==> config.mk <==
export PLATFORM = ihp-sg13g2
export DESIGN_NAME = timer_ctrl
export DESIGN_NICKNAME = d
export VERILOG_FILES = /design/src/rtl/timer_pkg.sv /design/src/rtl/digit_entry_sreg.sv /design/src/rtl/timer_ctrl.sv
export SDC_FILE = /design/constraint.sdc
export NUM_CORES = 1
export LEC_CHECK = 0
export BUFFER_PORTS_ARGS = -buffer_cell sg13g2_buf_2
export CORE_MARGIN = 20
export CORE_UTILIZATION = 45
export DETAILED_ROUTE_END_ITERATION = 8
export PLACE_DENSITY = 0.74
export SLEW_MARGIN = 5
export SYNTH_ARGS = -nofsm -noshare
export SYNTH_HDL_FRONTEND = slang
export SYNTH_SLANG_ARGS = --single-unit
==> constraint.sdc <==
create_clock -name clock -period 1.84 [get_ports clock]
set_input_delay 0.276 -clock clock [delete_from_list [all_inputs] [get_ports clock]]
set_output_delay 0.276 -clock clock [all_outputs]
set_load 0.02 [all_outputs]
==> src/rtl/timer_pkg.sv <==
// Shared definitions for the countdown timer controller.
// State encoding, BCD limits and alarm counter width.
package timer_pkg;

  typedef enum logic [2:0] {
    IDLE  = 3'd0,
    ENTRY = 3'd1,
    LOAD  = 3'd2,
    RUN   = 3'd3,
    PAUSE = 3'd4,
    DONE  = 3'd5,
    CLEAR = 3'd6
  } state_t;

  localparam int DIGIT_MAX = 9;
  localparam int TENS_MAX  = 5;
  localparam int ACNT_W    = 4;

endpackage

==> src/rtl/digit_entry_sreg.sv <==
// Three-digit BCD entry shift register.
// Rejects non-BCD keys and clamps the seconds-tens digit.
module digit_entry_sreg
  import timer_pkg::*;
#(
  parameter int MAX_TENS = TENS_MAX
) (
  input  logic       clock,
  input  logic       clr,
  input  logic       clear,
  input  logic       en,
  input  logic [3:0] digit,
  output logic       accept,
  output logic [3:0] min_q,
  output logic [3:0] tens_clamped,
  output logic [3:0] ones_q
);

  logic [3:0] tens_q;

  assign accept = en & (digit <= 4'(DIGIT_MAX));

  always_ff @(posedge clock) begin
    if (clr || clear) begin
      min_q  <= '0;
      tens_q <= '0;
      ones_q <= '0;
    end else if (accept) begin
      min_q  <= tens_q;
      tens_q <= ones_q;
      ones_q <= digit;
    end
  end

  assign tens_clamped =
    (tens_q > 4'(MAX_TENS)) ? 4'(MAX_TENS) : tens_q;

endmodule

==> src/rtl/timer_ctrl.sv <==
// Countdown timer sequencer: entry, load, run, pause, alarm.
// Drives the shared load strobe and gates the 1 Hz enable.
module timer_ctrl
  import timer_pkg::*;
#(
  parameter int ALARM_TICKS = 5,
  parameter int MAX_TENS    = 5
) (
  input  logic       clock,
  input  logic       clr,
  input  logic       tick,
  input  logic       start,
  input  logic       stop,
  input  logic [3:0] digit,
  input  logic       digit_valid,
  input  logic       min_zero,
  input  logic       tens_zero,
  input  logic       ones_zero,
  output logic       loadn,
  output logic [3:0] min_data,
  output logic [3:0] tens_data,
  output logic [3:0] ones_data,
  output logic       cnt_en,
  output logic       running,
  output logic       alarm,
  output logic [2:0] state_o
);

  state_t            state, nstate;
  logic [ACNT_W-1:0] acnt;
  logic              in_entry;
  logic              all_zero;
  logic              accept;
  logic              clear_regs;

  assign in_entry = (state == IDLE) | (state == ENTRY);
  assign all_zero = min_zero & tens_zero & ones_zero;

  // Entry regs are wiped on cancel from entry or on the way into CLEAR
  assign clear_regs = stop & (in_entry | (state == PAUSE));

  digit_entry_sreg #(
    .MAX_TENS(MAX_TENS)
  ) u_sreg (
    .clock       (clock),
    .clr         (clr),
    .clear       (clear_regs),
    .en          (in_entry & digit_valid & ~start & ~stop),
    .digit       (digit),
    .accept      (accept),
    .min_q       (min_data),
    .tens_clamped(tens_data),
    .ones_q      (ones_data)
  );

  always_ff @(posedge clock) begin
    if (clr) state <= IDLE;
    else     state <= nstate;
  end

  always_ff @(posedge clock) begin
    if (clr)
      acnt <= '0;
    else if (state != DONE && nstate == DONE)
      acnt <= '0;
    else if (state == DONE && tick)
      acnt <= acnt + 1'b1;
  end

  always_comb begin
    nstate = state;
    loadn  = 1'b1;
    unique case (state)
      IDLE, ENTRY: begin
        if (stop)        nstate = IDLE;
        else if (start)  nstate = LOAD;
        else if (accept) nstate = ENTRY;
      end
      LOAD: begin
        loadn  = 1'b0;
        nstate = RUN;
      end
      RUN: begin
        if (stop)          nstate = PAUSE;
        else if (all_zero) nstate = DONE;
      end
      PAUSE: begin
        if (stop)       nstate = CLEAR;
        else if (start) nstate = RUN;
      end
      DONE: begin
        if (stop)
          nstate = IDLE;
        else if (tick &&
                 acnt == ACNT_W'(ALARM_TICKS - 1))
          nstate = IDLE;
      end
      CLEAR: begin
        loadn  = 1'b0;
        nstate = IDLE;
      end
      default: nstate = IDLE;
    endcase
  end

  assign cnt_en  = tick & (state == RUN) & ~all_zero;
  assign running = (state == RUN);
  assign alarm   = (state == DONE);
  assign state_o = state;

endmodule

==> flow_metrics.env, run 1 <==
export IMPL_run_status="completed"
export IMPL_io_pins=32
export IMPL_syn_area_per_cell_um2=17.58
export IMPL_drt_pass1_iter_count=4
export IMPL_io_buffers=30
export IMPL_dp_hpwl_mm=2.975
export IMPL_synth_distinct_cells=29
export IMPL_synth_flop_cell="dfrbpq_1"
export IMPL_dr_wl_metal3_mm=1.390
export IMPL_hold_path_class="input port to flip-flop"
export IMPL_min_period_ns=1.409
export IMPL_diodes=0
export IMPL_fp_dieArea_um2=11140
export IMPL_fillers=219
export IMPL_cts_setup_buffers=0
export IMPL_slew_violations=0
export IMPL_worst_r2r_path_depth=6
export IMPL_die_w_um=105.6
export IMPL_hold_path_endpoint="state_o[2]"
export IMPL_wl_per_cell_um=22.64
export IMPL_rr_startpoint="state_o[1]"
export IMPL_metal4_length_um=94
export IMPL_critPathKind="flip-flop to flip-flop"
export IMPL_grt_overflow_total=0
export IMPL_drive_above_1_share_pct=25.15
export IMPL_core_area_um2=3948
export IMPL_dp_cells=157
export IMPL_leakagePower_nw=112.1
export IMPL_slew_headroom_pct=90.93
export IMPL_vias=859
export IMPL_cts_clk_slew_worst_paths_ns=0.06
export IMPL_holdBufCountCts=0
export IMPL_required_ns=1.91
export IMPL_timing_rr_end="u_sreg.min_q[1]"
export IMPL_clock_fmax_mhz=709.7
export IMPL_synth_cells=110
export IMPL_numCtsBuffers=5
export IMPL_fin_crit_sh_pct=76.57
export IMPL_critPathLaunchType="flip-flop"
export IMPL_hold_start="clr"
export IMPL_grt_max_degree=9
export IMPL_wl_metal2_mm=2.198
export IMPL_drt_iter0_markers=35
export IMPL_drc_errors=0
export IMPL_dieHeight_um=105.6
export IMPL_drt_wl_total_mm=3.691
export IMPL_finalSetupViolations=0
export IMPL_whs_ns=0.2480
export IMPL_critPathMaxFanout=8
export IMPL_ff2ff_setup_slack_ns=0.43
export IMPL_layout_nets=177
export IMPL_cts_tree="built"
export IMPL_root_buffer="buf_2"
export IMPL_grt_first_pass_wirelength_mm=5.731
export IMPL_postLayoutCellArea_um2=2319
export IMPL_routed_via_density=5.270
export IMPL_min_delay_path_depth=2
export IMPL_antenna_found_initial=0
export IMPL_clock_sinks=19
export IMPL_start_util_pct=48.99
export IMPL_worstMarginPinSlew_ns=0.2274
export IMPL_syn_area_um2=1934
export IMPL_fin_util_pct=58.73
export IMPL_ir_drop_v=0.001804
export IMPL_drv_fanout=0
export IMPL_rsz0062_at_grt="false"
export IMPL_cellPowerDensity_nw_per_um2=333.0
export IMPL_rows=16
export IMPL_drtAntennaViolNets=0
export IMPL_syn_to_final_growth_pct=19.89
export IMPL_end_kind="flip-flop"
export IMPL_stdcell_count=163
export IMPL_dpl_cell_area_um2=2268
export IMPL_cts_max_level=2
export IMPL_ctsResizeCount=0
export IMPL_grt_use_total_pct=4.843
export IMPL_yosysSeqAreaShare_pct=48.12
export IMPL_grt_pass1_vias=888
export IMPL_tns_ns=0
export IMPL_ys_ff_latch=19
export IMPL_skew_ns=0.007495
export IMPL_taps=0
export IMPL_clk_latency_ns=0.19
export IMPL_worstPathArrival_ns=1.48
export IMPL_yosysWarningCount=1
export IMPL_hold_viol_final=0
export IMPL_gp_congestion=0.5079
export IMPL_cap_violations=0
export IMPL_clock_path_buffers=2
[how the worst max path moves through the flow]
stage	from	end	slack, ns	depth (start not counted)
after floorplan	state_o[1]	acnt[0]	0.74	5
after global placement	stop	u_sreg.min_q[1]	0.44	7
after detailed placement	stop	u_sreg.min_q[1]	0.33	7
after CTS	state_o[1]	u_sreg.min_q[1]	0.41	6
after global routing	state_o[1]	u_sreg.min_q[1]	0.32	6
final	state_o[1]	u_sreg.min_q[1]	0.43	6
[cell type report]
cell class | count | area, um2 | share of cell area (%)
Timing Repair Buffer | 34 | 301.2 | 12.99
Clock buffer | 5 | 45.36 | 1.956
Multi-Input combinational cell | 80 | 867.3 | 37.40
Inverter | 4 | 23.59 | 1.017
Tie cell | 20 | 145.2 | 6.260
Sequential cell | 19 | 930.8 | 40.14
Clock inverter | 1 | 5.443 | 0.2347
[cell families after synthesis]
| logic type | Yosys count | share of synthesized area, % |
|---|---|---|
| mux | 11 | 10.69 |
| other cells | 2 | 0.7505 |
| compound gates | 14 | 7.691 |
| simple gates | 51 | 23.45 |
| flops | 19 | 48.12 |
| xor+xnor | 4 | 3.002 |
| buf+inv | 9 | 6.285 |
[metrics by stage]
step                      worst slack, ns  power, mW
after floorplan                    0.7413     0.6190
after global placement             0.4413     0.6363
after detailed placement           0.3310     0.6375
after CTS                          0.4124     0.7774
after global routing               0.3198     0.8018
final                              0.4310     0.7723
[state kept, by name, summed over array words and instances, names as in the netlist]
register	cells
acnt	4
u_sreg.ones_q	4
u_sreg.tens_q	4
state_o	3
u_sreg.min_q	4
[placed cells by master (no fill, tap or decap)]
cell type / n
nor3_1: 4
o21ai_1: 4
nor2b_1: 6
tiehi: 19
xor2_1: 3
tielo: 1
and2_1: 13
nand2b_1: 1
or2_1: 1
nand2_1: 8
and4_1: 1
dfrbpq_1: 19
a221oi_1: 3
a21o_1: 1
inv_1: 4
a21oi_1: 5
and3_1: 2
buf_1: 4
mux2_1: 7
nor4_2: 1
xnor2_1: 1
nor2_1: 11
mux2_2: 4
buf_2: 35
a22oi_1: 1
nand3_1: 3
inv_2: 1
[metal layers]
metal | up-vias | GRT usage [%] | share of wire, %
Metal5 | - | 0 | 0.19
Metal4 | 2 | 0 | 2.5
Metal3 | 17 | 6.347 | 38
Metal2 | 371 | 14.09 | 60
Metal1 | 469 | - | -
[critical path, stage by stage (launching register included)]
cell and delay, ns:
dfrbpq_1 0.24, nor4_2 0.23, nand3_1 0.27, buf_1 0.23, buf_1 0.14, o21ai_1 0.09
and2_1 0.10
[report_power, final]
group          switching, mW  internal [mW]  total [mW]
logic                 0.0372         0.0267      0.0639
registers            0.00370          0.561       0.565
clock network         0.0878         0.0557       0.144
[synth_stat cells, types with 4 or more instances]
cell | n | area [um2]
a21oi_1 | 5 | 45.36
and2_1 | 13 | 117.9
dfrbpq_1 | 19 | 930.8
mux2_1 | 7 | 127.0
mux2_2 | 4 | 79.83
nand2_1 | 8 | 58.06
nor2_1 | 11 | 79.83
nor2b_1 | 6 | 54.43
nor3_1 | 4 | 36.29
o21ai_1 | 4 | 36.29
Power figures use the tool's default switching activity.
==> run 2, diff against run 1 <==
Settings changed: ABC_AREA from default to 1, PLACE_DENSITY 0.74 to 0.75.
Clock period 1.84 ns to 1.5 ns, I/O delays scaled along.
==> flow_metrics.env, run 2 <==
export IMPL_ir_drop_v=0.002072
export IMPL_min_period_ns=1.246
export IMPL_drive_above_1_share_pct=22.04
export IMPL_yosys_area_top_type="dfrbpq_1"
export IMPL_rsz0062_at_grt="false"
export IMPL_drc_errors=0
export IMPL_fp_dieArea_um2=10910
export IMPL_routed_via_density=4.930
export IMPL_fin_crit_sh_pct=83.04
export IMPL_worstMarginPinSlew_ns=0.3004
export IMPL_gp_congestion=0.4917
export IMPL_drtAntennaViolNets=0
export IMPL_wl_per_cell_um=19.22
export IMPL_final_common_cell="buf_2"
export IMPL_synthDominantCellAreaShare_pct=49.81
export IMPL_die_w_um=104.4
export IMPL_synth_flop_cell="dfrbpq_1"
export IMPL_grt_overflow_total=0
export IMPL_grt_first_pass_wirelength_mm=5.666
export IMPL_cts_max_level=2
export IMPL_start_util_pct=48.40
export IMPL_drt_iter0_markers=36
export IMPL_critPathKind="flip-flop to output pin"
export IMPL_antenna_found_initial=0
export IMPL_skew_ns=0.007551
export IMPL_dieHeight_um=104.4
export IMPL_synthTopCellsByArea="dfrbpq_1 50%, a21oi_1 7.8%, nand2_1 7.4%"
export IMPL_end_kind="output pin"
export IMPL_dr_wl_metal3_mm=1.349
export IMPL_slew_violations=0
export IMPL_yosysSeqAreaShare_pct=49.81
export IMPL_wl_metal2_mm=2.213
export IMPL_stdcell_count=186
export IMPL_p_comb_share_pct=9.6
export IMPL_taps=0
export IMPL_required_ns=1.27
export IMPL_clock_sinks=19
export IMPL_finalSetupViolations=0
export IMPL_p_sw_mw=0.1785
export IMPL_syn_to_final_growth_pct=23.40
export IMPL_cts_clk_slew_worst_paths_ns=0.06
export IMPL_rows=16
export IMPL_leakagePower_nw=104.2
export IMPL_cts_setup_buffers=0
export IMPL_pwr_share_clk_pct=18.3
export IMPL_clock_path_buffers=2
export IMPL_drt_wl_total_mm=3.574
export IMPL_critPathMaxFanout=5
export IMPL_layout_nets=200
export IMPL_cellPowerDensity_nw_per_um2=424.3
export IMPL_p_int_mw=0.7999
export IMPL_root_buffer="buf_2"
export IMPL_swShare_pct=18.24
export IMPL_layout_common_cells="35 x buf_2, 20 x inv_1, 19 x nand2_1, 19 x dfrbpq_1, 19 x tiehi"
export IMPL_numCtsBuffers=5
export IMPL_ys_ff_latch=19
export IMPL_dp_cells=180
export IMPL_grt_pass1_vias=943
export IMPL_core_area_um2=3861
export IMPL_synth_cells=132
export IMPL_clk_latency_ns=0.19
export IMPL_syn_area_per_cell_um2=14.16
export IMPL_synth_distinct_cells=21
export IMPL_run_status="completed"
export IMPL_dp_hpwl_mm=2.960
export IMPL_io_pins=32
export IMPL_vias=917
export IMPL_drv_fanout=0
export IMPL_hold_viol_final=0
export IMPL_holdBufCountCts=0
export IMPL_clock_fmax_mhz=802.9
export IMPL_drt_pass1_iter_count=4
export IMPL_synth_common_cells="19 x dfrbpq_1, 19 x inv_1, 19 x nand2_1"
export IMPL_diodes=0
export IMPL_tns_ns=0
export IMPL_seq_power_share_pct=72.1
export IMPL_io_buffers=30
export IMPL_metal4_length_um=11
export IMPL_syn_area_um2=1869
export IMPL_grt_max_degree=9
export IMPL_worstPathArrival_ns=1.02
export IMPL_slew_headroom_pct=88.02
export IMPL_cts_tree="built"
export IMPL_ctsResizeCount=0
export IMPL_cap_violations=0
export IMPL_grt_use_total_pct=4.920
export IMPL_critPathLaunchType="flip-flop"
export IMPL_yosysWarningCount=1
export IMPL_hold_path_class="input port to flip-flop"
[run 2: cell count changes after synthesis, sizes merged, moves of 6 or more]
| cell | before | now |
|---|---|---|
| inv | 4 | 20 |
| nand3 | 3 | 9 |
| and2 | 13 | 1 |
| mux2 | 11 | 0 |
| a21oi | 5 | 16 |
| nand2 | 8 | 20 |
| o21ai | 4 | 14 |
[run 2: final cells by class]
class                      instances  area [um2]
fill                             230        1555
sequential                        19       930.8
multi-input combinational         88       774.7
timing repair buffer              33       293.9
tie                               20       145.2
inverter                          20       110.7
clock buffer                       5       45.36
clock inverter                     1       5.443
[run 2: power groups by stage]
stage / Combinational [mW] / Sequential, mW / Clock [mW]
global placement: 0.0914 / 0.717 / 0
floorplan: 0.0535 / 0.722 / 0
CTS: 0.0939 / 0.705 / 0.186
detailed placement: 0.0936 / 0.717 / 0
finish: 0.0942 / 0.705 / 0.179
global route: 0.107 / 0.705 / 0.204
[run 2: cells by family (layout without fill, tap and decap cells)]
kind of cell | count (synthesis) | count (layout) | share of synthesized area (%)
AND/OR/NAND/NOR | 55 | 55 | 24.56
AO/OA/AOI/OAI | 30 | 30 | 14.56
buffers and inverters | 23 | 59 | 7.961
flip-flops | 19 | 19 | 49.81
XOR/XNOR | 3 | 3 | 2.330
other | 2 | 20 | 0.7767
[run 2: through the flow]
step           hold WS [ns]  cell area, um2  power, mW  worst slack (ns)  utilization, %
2_1_floorplan        0.2777            1999     0.7751            0.3545               -
3_3_place_gp         0.2974            2255     0.8087            0.3735           58.41
3_5_place_dp         0.3049            2255     0.8110            0.3508           58.41
4_1_cts              0.1603            2306     0.9846            0.2497           59.73
5_1_grt              0.1538            2306      1.015            0.1539           59.73
6_report             0.1692            2306     0.9785            0.2545           59.73
[run 2: final timing paths]
check / slack, ns / depth (start not counted) / end / from
max: 0.25 / 4 / cnt_en / state_o[0]
min: 0.17 / 2 / state_o[0] / clr
max reg2reg: 0.35 / 8 / acnt[3] / state_o[1]
min reg2reg: 0.31 / 2 / u_sreg.tens_q[0] / u_sreg.ones_q[0]
[run 2: routing by layer]
layer,GRT usage (%),up-vias,part of all wire [%]
Metal3,6.430,6,38
Metal1,-,523,-
Metal4,0,0,0.31
Metal2,14.35,388,62
Metal5,0,-,0
[run 2: critical path: stages, from the launching register on]
cell and delay [ns]:
dfrbpq_1 0.23, inv_1 0.11, nor3_1 0.21, and3_1 0.17
buf_2 0.10
==> run 3, diff against run 2 <==
Clock period 1.5 ns to 1.2 ns, I/O delays scaled along.
==> flow_metrics.env, run 3 (synthesized netlist as in run 2, its figures left out) <==
export IMPL_rows=16
export IMPL_cpMostUsedCell="nor2_2"
export IMPL_dp_cells=182
export IMPL_critPathKind="flip-flop to flip-flop"
export IMPL_grt_first_pass_wirelength_mm=5.997
export IMPL_drt_wl_total_mm=3.714
export IMPL_clock_sinks=19
export IMPL_die_w_um=104.4
export IMPL_pwr_share_clk_pct=17.3
export IMPL_dieHeight_um=104.4
export IMPL_leakagePower_nw=102.5
export IMPL_grt_max_degree=9
export IMPL_clock_path_buffers=2
export IMPL_core_area_um2=3861
export IMPL_p_sw_mw=0.2128
export IMPL_end_kind="flip-flop"
export IMPL_drv_fanout=0
export IMPL_drt_pass1_iter_count=4
export IMPL_syn_to_final_growth_pct=25.53
export IMPL_finalSetupViolations=0
export IMPL_grt_use_total_pct=5.172
export IMPL_io_buffers=30
export IMPL_diodes=0
export IMPL_worstPathArrival_ns=1.13
export IMPL_p_int_mw=1.003
export IMPL_grt_overflow_total=0
export IMPL_place_ws_ns=0.1062
export IMPL_drtAntennaViolNets=0
export IMPL_dr_wl_metal3_mm=1.379
export IMPL_fin_crit_sh_pct=89.61
export IMPL_drt_iter0_markers=53
export IMPL_vias=967
export IMPL_grt_pass1_vias=968
export IMPL_gp_congestion=0.4915
export IMPL_hold_viol_final=0
export IMPL_dp_hpwl_mm=3.132
export IMPL_routed_via_density=5.089
export IMPL_cts_tree="built"
export IMPL_critPathMaxFanout=8
export IMPL_io_pins=32
export IMPL_run_status="completed"
export IMPL_cts_clk_slew_worst_paths_ns=0.06
export IMPL_root_buffer="buf_2"
export IMPL_taps=0
export IMPL_critPathLaunchType="flip-flop"
export IMPL_required_ns=1.26
export IMPL_swShare_pct=17.51
export IMPL_p_comb_share_pct=9.9
export IMPL_layout_nets=204
export IMPL_ir_drop_v=0.004108
export IMPL_slew_headroom_pct=91.44
export IMPL_hold_path_class="input port to flip-flop"
export IMPL_skew_ns=0.005084
export IMPL_drc_errors=0
export IMPL_cellPowerDensity_nw_per_um2=518.2
export IMPL_layout_common_cells="35 x buf_2, 19 x inv_1, 19 x nand2_1, 19 x tiehi, 18 x dfrbpq_1"
export IMPL_cap_violations=0
export IMPL_final_common_cell="buf_2"
export IMPL_min_period_ns=1.075
export IMPL_clk_latency_ns=0.18
export IMPL_cp_num_buf_inv=1
export IMPL_slowest_stage="dfrbpq_2"
export IMPL_wl_per_cell_um=19.55
export IMPL_seq_power_share_pct=72.8
export IMPL_worstMarginPinSlew_ns=0.2147
export IMPL_fp_dieArea_um2=10910
export IMPL_fin_ws_ns=0.1247
export IMPL_tns_ns=0
export IMPL_holdBufCountCts=0
export IMPL_start_util_pct=48.40
export IMPL_numCtsBuffers=5
export IMPL_stdcell_count=190
export IMPL_path_cells="nor2_2, nand3_1, nor2_2, buf_1, o21ai_1, a21oi_1"
export IMPL_antenna_found_initial=0
export IMPL_wl_metal2_mm=2.259
export IMPL_cp_slowest_stage_delay_ns=0.22
export IMPL_rsz0062_at_grt="false"
export IMPL_slew_violations=0
export IMPL_critPathTopFamily="simple AND/OR/NAND/NOR gates"
export IMPL_metal4_length_um=74
export IMPL_cts_max_level=2
export IMPL_drive_above_1_share_pct=23.16
export IMPL_clock_fmax_mhz=930.0
==> run 3: power by group through the flow <==
stage	clock network [mW]	logic [mW]	registers, mW
after detailed placement	0	0.118	0.897
after floorplan	0	0.0668	0.902
after global routing	0.247	0.136	0.884
after CTS	0.223	0.119	0.882
after global placement	0	0.116	0.896
final	0.210	0.121	0.885
==> run 3: routing by layer <==
metal,track usage (%),part of all wire (%)
Metal2,15.03,61
Metal3,6.798,37
Metal4,0,2.0
Metal5,0,0
==> run 3: path summary, 6_finish.rpt <==
check / start / to / slack (ns) / depth (start not counted)
setup / recovery: state_o[1] / u_sreg.min_q[2] / 0.12 / 6
hold / removal: clr / state_o[0] / 0.14 / 2
setup reg to reg: state_o[1] / u_sreg.min_q[2] / 0.12 / 6
hold reg to reg: u_sreg.tens_q[0] / u_sreg.min_q[0] / 0.31 / 2
==> run 3: repair_timing <==
item	CTS	global route
gates resized for setup	0	3
setup buffers	0	2
endpoints found under the setup margin	0	7
==> run 3: layout make-up <==
cell class              instances  area (um2)
clock inverters                 1       5.443
tie cells                      20       145.2
repair buffers                 37       323.0
multi-input cells              88       782.0
flip-flops and latches         19       932.6
fillers                       218        1515
inverters                      20       112.5
clock buffers                   5       45.36
==> run 3: metrics by stage <==
stage	hold WS (ns)	instance area [um2]	power (mW)	util, %
2_1_floorplan	0.2327	1999	0.9689	-
3_3_place_gp	0.2974	2270	1.012	58.79
3_5_place_dp	0.2999	2270	1.015	58.79
4_1_cts	0.1270	2321	1.224	60.10
5_1_grt	0.1179	2346	1.267	60.76
6_report	0.1387	2346	1.216	60.76
==> run 3: worst register-to-register path, stage by stage, from the launching register on <==
cell,delay [ns]
dfrbpq_2,0.22
nor2_2,0.10
nand3_1,0.14
nor2_2,0.15
buf_1,0.18
o21ai_1,0.09
a21oi_1,0.07
